**src/rtl/fracture_pkg.sv**
```systemverilog
// Shared types and helpers for the ring-phase fracture controller.
// Latency: n/a (declarations only).
// Backpressure: n/a.
package fracture_pkg;

    // FSM state codes, visible on stu_state
    typedef enum logic [2:0] {
        ST_IDLE  = 3'd0,
        ST_ARMED = 3'd1,
        ST_QUAL  = 3'd2,
        ST_FIRE  = 3'd3,
        ST_REARM = 3'd4
    } state_t;

    localparam int EVT_W = 16;
    localparam logic [EVT_W-1:0] EVT_SAT = {EVT_W{1'b1}};

    // Sticky status bundle kept together in the top
    typedef struct packed {
        logic             action;
        logic             timeout;
        logic [EVT_W-1:0] evt_cnt;
    } stu_t;

    // Re-arm level: threshold minus hysteresis, floored at zero
    function automatic logic [15:0] rearm_level(input logic [15:0] th,
                                                input logic [15:0] hyst);
        return (th > hyst) ? (th - hyst) : 16'd0;
    endfunction

endpackage

```
**src/rtl/fracture_wdog.sv**
```systemverilog
// Sample-arrival watchdog: counts idle cycles while running, pulses expire at the limit.
// Latency: expire is combinational from the registered count; count restarts the next edge.
// Backpressure: none; kick or !run zero the count, cfg_timeout==0 disables expiry.
module fracture_wdog
    import fracture_pkg::*;
#(
    parameter int CNT_W = 16
) (
    input  logic             clk_sys,
    input  logic             rst_n,
    input  logic [CNT_W-1:0] cfg_timeout,
    input  logic             kick,
    input  logic             run,
    output logic             expire
);

    logic [CNT_W-1:0] r_cnt;
    logic             w_expire;

    // A strobe arriving in the limit cycle counts as on time
    assign w_expire = run && !kick && (cfg_timeout != '0) && (r_cnt == cfg_timeout);
    assign expire   = w_expire;

    // Idle-cycle counter; restarts after each expiry
    always_ff @(posedge clk_sys or negedge rst_n) begin
        if (!rst_n) begin
            r_cnt <= '0;
        end else if (!run || kick || w_expire) begin
            r_cnt <= '0;
        end else begin
            r_cnt <= r_cnt + 1'b1;
        end
    end

endmodule

```
**src/rtl/fracture_ctrl.sv**
```systemverilog
// Fracture sequencer: debounced threshold qualify -> timed act_out pulse -> hysteresis re-arm.
// Latency: act_out/status visible one edge after the final qualifying sample.
// Backpressure: none; samples outside ARMED/QUAL/REARM are ignored, cfg_en=0 forces IDLE.
module fracture_ctrl
    import fracture_pkg::*;
#(
    parameter int CNT_W = 16
) (
    input  logic             clk_sys,
    input  logic             rst_n,
    input  logic [15:0]      ph_ring,
    input  logic             ph_vld,
    input  logic             cfg_en,
    input  logic [15:0]      cfg_ring_th,
    input  logic [15:0]      cfg_hyst,
    input  logic [7:0]       cfg_debounce,
    input  logic [CNT_W-1:0] cfg_hold,
    input  logic [CNT_W-1:0] cfg_timeout,
    input  logic             clr_action,
    input  logic             clr_cnt,
    output logic             act_out,
    output logic             stu_action,
    output logic             stu_timeout,
    output logic [EVT_W-1:0] stu_evt_cnt,
    output logic [2:0]       stu_state
);

    localparam logic [CNT_W-1:0] HOLD_ONE = {{(CNT_W-1){1'b0}}, 1'b1};

    state_t           r_state;
    state_t           w_state_nxt;
    logic [7:0]       r_qcnt;
    logic [CNT_W-1:0] r_hold;
    logic             r_act;
    stu_t             r_stu;

    logic [7:0]       w_deb_eff;
    logic [CNT_W-1:0] w_hold_eff;
    logic             w_qual;
    logic             w_low;
    logic             w_deb_hit;
    logic             w_run;
    logic             w_expire;
    logic             w_fire_entry;
    logic             w_act_nxt;

    assign w_deb_eff  = (cfg_debounce == 8'd0) ? 8'd1 : cfg_debounce;
    assign w_hold_eff = (cfg_hold == '0) ? HOLD_ONE : cfg_hold;
    assign w_qual     = ph_vld && (ph_ring >= cfg_ring_th);
    assign w_low      = ph_vld && (ph_ring < rearm_level(cfg_ring_th, cfg_hyst));
    // This sample would be the one that completes the debounce run
    assign w_deb_hit  = ({1'b0, r_qcnt} + 9'd1) >= {1'b0, w_deb_eff};
    assign w_run      = cfg_en && (r_state inside {ST_ARMED, ST_QUAL, ST_REARM});

    fracture_wdog #(.CNT_W(CNT_W)) u_wdog (
        .clk_sys     (clk_sys),
        .rst_n       (rst_n),
        .cfg_timeout (cfg_timeout),
        .kick        (ph_vld),
        .run         (w_run),
        .expire      (w_expire)
    );

    // State register
    always_ff @(posedge clk_sys or negedge rst_n) begin
        if (!rst_n) begin
            r_state <= ST_IDLE;
        end else begin
            r_state <= w_state_nxt;
        end
    end

    // Next-state decode; disable overrides everything
    always_comb begin
        w_state_nxt = r_state;
        if (!cfg_en) begin
            w_state_nxt = ST_IDLE;
        end else begin
            case (r_state)
                ST_IDLE:  w_state_nxt = ST_ARMED;
                ST_ARMED: begin
                    if (w_expire)    w_state_nxt = ST_ARMED;
                    else if (w_qual) w_state_nxt = (w_deb_eff == 8'd1) ? ST_FIRE : ST_QUAL;
                end
                ST_QUAL: begin
                    if (w_expire)     w_state_nxt = ST_ARMED;
                    else if (ph_vld)  w_state_nxt = !w_qual  ? ST_ARMED :
                                                    w_deb_hit ? ST_FIRE  : ST_QUAL;
                end
                ST_FIRE: begin
                    if (r_hold <= HOLD_ONE) w_state_nxt = ST_REARM;
                end
                ST_REARM: begin
                    if (w_expire || w_low) w_state_nxt = ST_ARMED;
                end
                default:  w_state_nxt = ST_IDLE;
            endcase
        end
    end

    // Output decode from the transition about to be taken
    always_comb begin
        w_fire_entry = (w_state_nxt == ST_FIRE) && (r_state != ST_FIRE);
        w_act_nxt    = (w_state_nxt == ST_FIRE);
    end

    // Registered action pulse
    always_ff @(posedge clk_sys or negedge rst_n) begin
        if (!rst_n) r_act <= 1'b0;
        else        r_act <= w_act_nxt;
    end

    // Hold counter: loaded on FIRE entry, counts down while FIRE persists
    always_ff @(posedge clk_sys or negedge rst_n) begin
        if (!rst_n) begin
            r_hold <= '0;
        end else if (w_fire_entry) begin
            r_hold <= w_hold_eff;
        end else if ((r_state == ST_FIRE) && (w_state_nxt == ST_FIRE)) begin
            r_hold <= r_hold - 1'b1;
        end else begin
            r_hold <= '0;
        end
    end

    // Qualification count: only meaningful while staying in QUAL
    always_ff @(posedge clk_sys or negedge rst_n) begin
        if (!rst_n) begin
            r_qcnt <= 8'd0;
        end else if (w_state_nxt == ST_QUAL) begin
            r_qcnt <= (r_state == ST_QUAL) ? (r_qcnt + {7'd0, ph_vld}) : 8'd1;
        end else begin
            r_qcnt <= 8'd0;
        end
    end

    // Sticky status; a set/increment in the same cycle as a clear wins
    always_ff @(posedge clk_sys or negedge rst_n) begin
        if (!rst_n) begin
            r_stu <= '0;
        end else begin
            if (w_fire_entry)    r_stu.action <= 1'b1;
            else if (clr_action) r_stu.action <= 1'b0;

            if (w_expire)        r_stu.timeout <= 1'b1;
            else if (clr_action) r_stu.timeout <= 1'b0;

            if (w_fire_entry) begin
                if (r_stu.evt_cnt != EVT_SAT) r_stu.evt_cnt <= r_stu.evt_cnt + 1'b1;
            end else if (clr_cnt) begin
                r_stu.evt_cnt <= '0;
            end
        end
    end

    assign act_out     = r_act;
    assign stu_action  = r_stu.action;
    assign stu_timeout = r_stu.timeout;
    assign stu_evt_cnt = r_stu.evt_cnt;
    assign stu_state   = r_state;

endmodule
```
**config.mk**
```make
export PLATFORM = asap7
export DESIGN_NAME = fracture_ctrl
export DESIGN_NICKNAME = d
export VERILOG_FILES = /design/src/rtl/fracture_pkg.sv /design/src/rtl/fracture_wdog.sv /design/src/rtl/fracture_ctrl.sv
export SDC_FILE = /design/constraint.sdc
export NUM_CORES = 1
export LEC_CHECK = 0
export ABC_AREA = 1
export BUFFER_PORTS_ARGS = -buffer_cell BUFx2_ASAP7_75t_R
export CAP_MARGIN = 40
export CORE_ASPECT_RATIO = 0.6
export CORE_MARGIN = 1.5
export CORE_UTILIZATION = 30
export CORNER = TC
export DETAILED_ROUTE_END_ITERATION = 10
export PLACE_DENSITY = 0.49
export SLEW_MARGIN = 20
export SYNTH_ARGS = -nofsm -noshare
export SYNTH_HDL_FRONTEND = slang
export SYNTH_SLANG_ARGS = --single-unit
```
**constraint.sdc**
```tcl
# times in ps, capacitances in fF
create_clock -name clk_sys -period 1065 [get_ports clk_sys]
set_clock_uncertainty 15 [all_clocks]
set_input_delay 106.5 -clock clk_sys [delete_from_list [all_inputs] [get_ports clk_sys]]
set_output_delay 106.5 -clock clk_sys [all_outputs]
set_load 1 [all_outputs]
```
==> run_results.csv, run 1 <==
group,metric,value,unit
power_and_ir_drop,power,0.194,mW
placement,port_buffers,115,
clock_tree,clock_path_buffers,2,
synth,synthArstFlopShare,100,%
critical_path,path_cells,"BUFx2 -> INVx1 -> NAND2x1 -> INVx1 -> FAx1 -> NAND2x1 -> AOI21x1 -> NAND2x1 -> AOI21x1 -> OAI21x1 -> AOI21x1 -> AND2x2 -> OAI21x1 -> NOR2x2 -> NAND2x2 -> AOI21x1 -> OAI21x1 -> AOI21x1 -> NOR3x1 -> BUFx3 -> AO22x2",
routing,wl,2190,microns
synth,synth.ff_latch_count,62,
layout,post-route-util,35.4,%
clock_tree,cts_resized,0,
die,num_io_pins,116,
layout,seq_area,23.5,sq um
layout,fillCellCount,1636,
synth,synth_flop_cell,"DFFASRHQNx1",
synth,synthTopCellsByArea,"DFFASRHQNx1 24%, OAI21x1 8.3%, AOI21x1 8.2%, NOR2x1 7.6%, NAND2x1 6.8%",
min_path,worstHoldStart,"stu_evt_cnt[3]$_DFFE_PN0P_",
critical_path,path_class,"input pin to flop",
synth,ys_types,42,
timing,setup_viol,0,
critical_path,cp_max_fo,32,
layout,drive_above_1_share,29.3,%
routing,antenna_left,0,
synth,yosys.area.top_type_share,24.2,%
timing,min_period,613,ps
layout,num-nets-final,1093,
clock_tree,clock_latency,56,ps
timing,slew-limit-headroom,60.5,%
global_routing,grt_use_total,6.10,%
die,core,319,sq um
synth,synth_most_common_cell,"INVx1",
critical_path,cp_top_family,"compound AO/OA/AOI/OAI gates",
die,fp.dieH,16.9,microns
clock_tree,cts_setup_buffers,0,
routing,drcViolationCount,0,
die,dieArea,444,sq um
timing,worst-slew-pin-transition,126,ps
routing,firstDrtPassIters,4,
synth,syn_area,97.1,sq um
routing,wl_m3,831,microns
clock_tree,clock_sinks,62,
critical_path,cpPeakStageDelay,57,ps
timing,period_share,57.6,%
global_routing,grt_start_max_net_pins,33,
clock_tree,cts_buffers,9,
timing,slew_viol_final,0,
clock_tree,cts.htree.levels,3,
routing,highest_layer,"M5",
critical_path,end_kind,"flop",
critical_path,cp-start-kind,"input pin",
critical_path,cp_num_buf_inv,4,
clock_tree,cts_root_buffer,"BUFx8",
die,die_x,26.2,microns
die,rows,51,
placement,dp_hpwl,1870,microns
critical_path,startpoint,"cfg_ring_th[0]",
routing,vias,7263,
synth,netlist_top_cells_count,"146 x INVx1, 84 x NOR2x1, 76 x NAND2x1",
timing,hold_viol,0,
synth,ys_seq_area_share,24.2,%
critical_path,critPathRequiredTime,1086,ps
routing,avgRoutedWirePerCell,1.99,microns
layout,final_cells,1104,
global_routing,grt_pass1_vias,6723,
routing,wl_m2,1100,microns
placement,gp_congestion,0.546,
die,initial_core_util,30.4,%
routing,first_iter_violations,96,
power_and_ir_drop,leakagePower,83.1,nW
critical_path,worstPathArrival,634,ps
status,status,"finished clean",
timing,rsz0062_at_grt,"no",
power_and_ir_drop,irDropWorstVdd,664,uV
critical_path,path_common_cell,"AOI21x1",
flow_run,drv_cap,0,
layout,multi_input_area,65.0,sq um
clock_tree,cts_tree,"built",
routing,vias_per_cell,6.58,
synth,synth.avg_cell_area,0.119,sq um
critical_path,crit_slowest_cell,"OAI21x1",
layout,diodes,0,
placement,dpl.cell_count,1088,
min_path,min_path_type,"flop to flop",
synth,ys_warn_count,1,
timing,setup_tns,0,ps
clock_tree,path_clk_slew,15,ps
global_routing,grt_pass1_wl,3440,microns
clock_tree,holdBufCountCts,0,
routing,wl_m4,131,microns
critical_path,r2r-start,"r_qcnt[0]$_DFF_PN0_",
timing,fmax,1630,MHz
synth,yosys.area.top_type,"DFFASRHQNx1",
layout,syn_to_final_growth,16.3,%
synth,synthCells,819,
power_and_ir_drop,p_per_area,1720,nW/um^2
global_routing,gr-total-overflow,0,
-- sequential cells by signal, summed over array words and instances (netlist names) --
name,count
r_hold,16
stu_evt_cnt,16
u_wdog.r_cnt,16
r_qcnt,8
stu_state,3
act_out,1
stu_action,1
stu_timeout,1
-- layout by cell type (no fill, tap or decap), drive strengths merged --
master     netlist  final
INV            157    161
OR2              7      7
MAJ              4      4
NOR2            91     91
OR3             11     11
AO22            18     18
OA21             7      7
TIEHI            1     62
OAI21           69     69
AOI22            6      6
NOR3             5      5
DFFASRHQN       62     62
OR4              8      8
NAND2           86     86
OA211            6      6
AND4             1      1
AND3            39     39
XOR2            24     24
FA               2      2
AOI21           68     68
NAND3           19     19
XNOR2           35     35
AO21            34     34
BUF             13    131
OAI22            1      1
AND2            37     37
AOI211           2      2
OR5              3      3
AND5             3      3
-- through the flow --
step | instance area, sq um | worst slack [ps] | hold WS [ps]
2_1_floorplan | 99.8 | 493 | 39.9
3_3_place_gp | 110 | 401 | 42.0
3_5_place_dp | 110 | 395 | 41.9
4_1_cts | 113 | 457 | 40.6
5_1_grt | 113 | 426 | 39.0
6_report | 113 | 452 | 41.1
-- kinds of logic after synthesis --
| kind of cell | Yosys count | share of synthesized area, % |
|---|---|---|
| simple gates | 310 | 31.2 |
| other cells | 1 | 0.0450 |
| buf+inv | 170 | 8.81 |
| xor+xnor | 59 | 9.79 |
| fa+ha+maj | 6 | 0.961 |
| flops | 62 | 24.2 |
| compound gates | 211 | 25.0 |
-- power breakdown --
part / leakage, nW / total [mW] / internal (mW) / switching (mW)
clock network: 3.32 / 0.0696 / 0.0404 / 0.0292
registers: 8.75 / 0.0401 / 0.0390 / 0.00105
logic: 71.0 / 0.0846 / 0.0339 / 0.0507
-- layout make-up --
| class | instances | area share, % |
|---|---|---|
| multi-input combinational | 586 | 57.6 |
| sequential | 62 | 20.8 |
| tap | 102 | 2.63 |
| clock buffer | 12 | 1.88 |
| tie | 62 | 2.40 |
| inverter | 157 | 6.26 |
| timing repair buffer | 119 | 8.15 |
| clock inverter | 4 | 0.297 |
-- worst register-to-register path: stages (launching register included) --
cell and delay, ps:
DFFASRHQNx1 79, NOR2x1 39, NAND2x2 31, NOR2x1 22, NAND2x1 31, NOR2x2 26
FAx1 46, AO21x1 26, AO21x1 24, AOI21x1 14, NOR2x1 12, OAI21x1 15
AOI21x1 18, NOR2x1 13, AND2x2 27, AOI21x1 18, NOR3x1 14, BUFx3 55
AO22x2 63
-- worst paths after layout --
kind / end / slack, ps / depth (start not counted)
max in group asynchronous: stu_evt_cnt[3]$_DFFE_PN0P_ / 898 / 4
hold reg to reg: stu_evt_cnt[3]$_DFFE_PN0P_ / 41 / 1
min in group asynchronous: u_wdog.r_cnt[10]$_DFF_PN0_ / 42 / 2
setup / recovery: r_hold[5]$_DFF_PN0_ / 452 / 21
setup reg to reg: r_hold[5]$_DFF_PN0_ / 460 / 18
hold / removal: stu_evt_cnt[3]$_DFFE_PN0P_ / 41 / 1
-- per-layer routing --
layer	track usage [%]	up-vias
M1	-	2932
M2	16.3	3950
M3	9.34	273
M4	2.42	108
M5	2.06	0
M6	0	0
M7	0	-
Power figures use the tool's default switching activity.
==> run 2: changes to the inputs <==
--- a/config.mk
+++ b/config.mk
@@ -13,7 +13,7 @@
 export CORE_UTILIZATION = 30
 export CORNER = TC
 export DETAILED_ROUTE_END_ITERATION = 10
-export PLACE_DENSITY = 0.49
+export PLACE_DENSITY = 0.51
 export SLEW_MARGIN = 20
 export SYNTH_ARGS = -nofsm -noshare
 export SYNTH_HDL_FRONTEND = slang
==> constraint.sdc (replaced) <==
# times in ps, capacitances in fF
create_clock -name clk_sys -period 515 [get_ports clk_sys]
set_clock_uncertainty 15 [all_clocks]
set_input_delay 51.5 -clock clk_sys [delete_from_list [all_inputs] [get_ports clk_sys]]
set_output_delay 51.5 -clock clk_sys [all_outputs]
set_load 1 [all_outputs]
==> run_results.csv, run 2 (synthesized netlist as in run 1, its figures left out) <==
group,metric,value,unit
timing,setup_viol,0,
power_and_ir_drop,p_per_area,3420,nW/um^2
critical_path,critPathRequiredTime,536,ps
timing,slew-limit-headroom,49.9,%
critical_path,end_kind,"flop",
timing,period_share,97.9,%
global_routing,grt_pass1_wl,3550,microns
status,status,"finished clean",
clock_tree,cts_buffers,9,
routing,wl,2250,microns
clock_tree,path_clk_slew,16,ps
clock_tree,cts_root_buffer,"BUFx8",
timing,min_period,504,ps
critical_path,cp-start-kind,"flop",
global_routing,grt_use_total,6.19,%
die,die_x,26.2,microns
critical_path,path_class,"flop to flop",
layout,final_cell_mix,"145 x INVx1, 121 x BUFx3, 117 x BUFx2",
clock_tree,cts.htree.levels,3,
flow_run,drv_cap,0,
power_and_ir_drop,leakagePower,99.3,nW
die,num_io_pins,116,
layout,num-nets-final,1217,
routing,drcViolationCount,0,
routing,first_iter_violations,88,
power_and_ir_drop,irDropWorstVdd,1320,uV
critical_path,worstPathArrival,525,ps
die,fp.dieH,16.9,microns
clock_tree,clock_path_buffers,2,
layout,syn_to_final_growth,27.6,%
routing,vias,7765,
layout,drive_above_1_share,37.8,%
die,core,319,sq um
timing,fmax,1980,MHz
routing,vias_per_cell,6.32,
routing,avgRoutedWirePerCell,1.83,microns
clock_tree,clock_sinks,62,
timing,rsz0062_at_grt,"yes",
timing,worst-slew-pin-transition,160,ps
die,dieArea,444,sq um
power_and_ir_drop,power,0.424,mW
layout,diodes,0,
die,initial_core_util,30.4,%
layout,final_common_cell,"INVx1",
timing,slew_viol_final,0,
placement,port_buffers,115,
placement,dp_hpwl,1950,microns
routing,antenna_left,0,
critical_path,cp_max_fo,8,
global_routing,gr-total-overflow,0,
placement,gp_congestion,0.547,
global_routing,grt_pass1_vias,7196,
global_routing,grt_start_max_net_pins,33,
routing,firstDrtPassIters,4,
clock_tree,cts_tree,"built",
min_path,min_path_type,"input pin to flop",
layout,fillCellCount,1730,
timing,whs,2.29,ps
die,rows,51,
timing,hold_viol,0,
clock_tree,clock_latency,55,ps
-- run 2: cell type report --
| type | instances | area, sq um | share of cell area, % |
|---|---|---|---|
| multi-input cells | 587 | 65.6 | 52.9 |
| flip-flops and latches | 62 | 23.5 | 19.0 |
| repair buffers | 242 | 19.8 | 15.9 |
| inverters | 157 | 7.09 | 5.71 |
| well taps | 102 | 2.97 | 2.40 |
| tie cells | 62 | 2.71 | 2.19 |
| clock buffers | 12 | 2.03 | 1.63 |
| clock inverters | 4 | 0.350 | 0.282 |
-- run 2: path summary, 6_finish.rpt --
path	startpoint	end	slack (ps)	cells after the start
setup / recovery	r_qcnt[1]$_DFF_PN0_	stu_evt_cnt[5]$_DFFE_PN0P_	11	19
hold / removal	cfg_hold[5]	r_hold[5]$_DFF_PN0_	2	2
setup reg to reg	r_qcnt[1]$_DFF_PN0_	stu_evt_cnt[5]$_DFFE_PN0P_	11	19
hold reg to reg	stu_evt_cnt[3]$_DFFE_PN0P_	stu_evt_cnt[3]$_DFFE_PN0P_	41	1
max in group asynchronous	rst_n	stu_evt_cnt[4]$_DFFE_PN0P_	377	2
min in group asynchronous	rst_n	u_wdog.r_cnt[14]$_DFF_PN0_	4	1
-- run 2: routing by layer --
metal  wire (microns)  vias up  track usage (%)  part of all wire [%]
M3                872      319             9.94                    39
M5                155        0             2.61                   6.9
M4                145      115             1.91                   6.4
M2               1080     4151             16.1                    48
M1                  -     3180                -                     -
M6                  0        0                0                     0
M7                  0        -                0                     0
-- run 2: where the power goes --
group	internal [mW]	total (mW)	leakage [nW]	switching (mW)
combinational	0.0919	0.203	87.4	0.111
clock	0.0793	0.138	3.17	0.0589
sequential	0.0807	0.0825	8.75	0.00182
total	0.252	0.424	99.3	0.172
-- run 2: critical path: stages (launching register included) --
cell	delay, ps
DFFASRHQNx1	62
NOR2x1	24
NAND2x2	19
NOR2x2	15
NAND2x2	19
NOR2x2	17
FAx1	46
AO21x1	26
AO21x1	24
AOI21x1	14
NOR2x1	12
OAI21x1	15
AOI21x1	17
NOR3x1	22
INVx1	14
AOI21x1	15
OAI21x1	15
OAI21x1	33
NAND2x2	32
OAI21x1	21
-- run 2: repair_timing --
action / CTS / global route
setup buffers: 0 / 5
hold buffers: 0 / 1
setup endpoints to repair: 0 / 32
resized for setup: 0 / 4
endpoints found under the hold margin: 0 / 1
-- run 2: metrics by stage --
| step | TNS (ps) | cell area, sq um | std cells | utilization, % | setup slack (ps) |
|---|---|---|---|---|---|
| 6_report | 0 | 124 | 1228 | 38.9 | 10.9 |
| 5_1_grt | -193 | 124 | 1228 | 38.9 | -14.0 |
| 4_1_cts | 0 | 123 | 1221 | 38.6 | 4.78 |
| 3_5_place_dp | -831 | 121 | 1205 | 37.9 | -30.2 |
| 3_3_place_gp | -729 | 121 | 1205 | 37.9 | -28.1 |
| 2_1_floorplan | -373 | 100 | 880 | - | -15.7 |
==> run 3: changes to the inputs <==
--- a/config.mk
+++ b/config.mk
@@ -12,6 +12,7 @@
 export CORE_MARGIN = 1.5
 export CORE_UTILIZATION = 30
 export CORNER = TC
+export CTS_BUF_LIST = BUFx4_ASAP7_75t_R BUFx8_ASAP7_75t_R
 export DETAILED_ROUTE_END_ITERATION = 10
 export PLACE_DENSITY = 0.51
 export SLEW_MARGIN = 20
==> run_results.csv, run 3 (synthesized netlist as in run 1, its figures left out) <==
group,metric,value,unit
routing,antenna_left,0,
power_and_ir_drop,power,0.418,mW
clock_tree,clock_path_buffers,2,
clock_tree,clock_latency,56,ps
placement,dp_hpwl,1950,microns
die,rows,51,
layout,diodes,0,
die,initial_core_util,30.4,%
power_and_ir_drop,irDropWorstVdd,1170,uV
clock_tree,cts_buffers,9,
layout,num-nets-final,1216,
layout,multi_input_area,65.6,sq um
global_routing,grt_start_max_net_pins,33,
timing,finalWorstSetupSlack,11.1,ps
timing,slew_viol_final,0,
clock_tree,cts_tree,"built",
flow_run,drv_cap,0,
placement,placed_area,121,sq um
layout,post-route-util,38.8,%
timing,worst-slew-pin-transition,161,ps
power_and_ir_drop,leakagePower,99.1,nW
critical_path,startpoint,"r_qcnt[1]$_DFF_PN0_",
critical_path,cp-start-kind,"flop",
global_routing,gr-total-overflow,0,
timing,hold_viol,0,
placement,port_buffers,115,
timing,setup_viol,0,
routing,wl,2250,microns
clock_tree,clock_sinks,62,
critical_path,path_class,"flop to flop",
critical_path,end_kind,"flop",
global_routing,grt_use_total,6.18,%
critical_path,r2r-start,"r_qcnt[1]$_DFF_PN0_",
layout,syn_to_final_growth,27.5,%
layout,final_cells,1227,
layout,seq_area,23.5,sq um
timing,min_period,504,ps
clock_tree,cts.htree.levels,3,
critical_path,worstPathArrival,525,ps
routing,avgRoutedWirePerCell,1.83,microns
layout,fillCellCount,1732,
clock_tree,cts_root_buffer,"BUFx8",
routing,vias_per_cell,6.32,
die,dieArea,444,sq um
die,core,319,sq um
timing,slew-limit-headroom,49.8,%
die,num_io_pins,116,
timing,period_share,97.8,%
layout,final_cell_mix,"145 x INVx1, 121 x BUFx3, 115 x BUFx2",
min_path,worstHoldStart,"cfg_hold[5]",
status,status,"finished clean",
routing,first_iter_violations,85,
routing,vias,7753,
global_routing,grt_pass1_wl,3540,microns
placement,gp_congestion,0.547,
routing,drcViolationCount,0,
critical_path,cp_max_fo,8,
timing,whs,1.36,ps
die,fp.dieH,16.9,microns
timing,fmax,1980,MHz
clock_tree,path_clk_slew,17,ps
die,die_x,26.2,microns
timing,rsz0062_at_grt,"yes",
placement,dpl.cell_count,1205,
routing,firstDrtPassIters,4,
critical_path,critPathRequiredTime,536,ps
placement,preCtsSetupSlack,-30.2,ps
power_and_ir_drop,p_per_area,3370,nW/um^2
global_routing,grt_pass1_vias,7184,
timing,setup_tns,0,ps
layout,drive_above_1_share,37.8,%
min_path,min_path_type,"input pin to flop",
layout,stdcell_area,124,sq um
layout,final_common_cell,"INVx1",
run 3: changes by cell type in the layout (fill, tap and decap cells not counted):
cell,previous run,this run
BUFx4,0,1
BUFx2,117,115
BUFx10,1,0
INVx2,9,10
run 3: final cells by class:
cell class              instances  area share (%)
flip-flops and latches         62            19.0
clock buffers                  11            1.50
tie cells                      62            2.19
well taps                     102            2.40
inverters                     157            5.72
clock inverters                 5           0.330
multi-input cells             587            53.0
repair buffers                241            15.9
run 3: worst paths after layout:
kind / endpoint / slack (ps) / depth (start not counted)
max: stu_evt_cnt[5]$_DFFE_PN0P_ / 11 / 19
min in group asynchronous: u_wdog.r_cnt[14]$_DFF_PN0_ / 4 / 1
min: r_hold[5]$_DFF_PN0_ / 1 / 2
min reg2reg: stu_evt_cnt[3]$_DFFE_PN0P_ / 41 / 1
max in group asynchronous: stu_evt_cnt[4]$_DFFE_PN0P_ / 377 / 2
max reg2reg: stu_evt_cnt[5]$_DFFE_PN0P_ / 11 / 19
run 3: power breakdown:
group / switching [mW] / total, mW / leakage [nW] / internal [mW]
clock: 0.0591 / 0.132 / 2.97 / 0.0732
combinational: 0.111 / 0.203 / 87.4 / 0.0918
sequential: 0.00183 / 0.0825 / 8.75 / 0.0807
run 3: critical path, cell delays in order, from the launching register on:
cell	delay [ps]
DFFASRHQNx1	63
NOR2x1	24
NAND2x2	19
NOR2x2	15
NAND2x2	19
NOR2x2	17
FAx1	46
AO21x1	26
AO21x1	24
AOI21x1	14
NOR2x1	12
OAI21x1	15
AOI21x1	17
NOR3x1	22
INVx1	14
AOI21x1	15
OAI21x1	15
OAI21x1	33
NAND2x2	32
OAI21x1	21
run 3: timing repair:
action / in CTS / in global routing
resized for setup: 0 / 4
hold endpoints to repair: 0 / 0
setup buffers: 0 / 5
setup endpoints to repair: 0 / 32
hold buffers: 0 / 0
run 3: per-layer routing:
metal	routed length [microns]	vias up	GRT usage, %
M7	0	-	0
M6	0	0	0
M5	155	0	2.58
M4	137	113	1.92
M3	872	303	9.91
M2	1080	4159	16.1
M1	-	3178	-
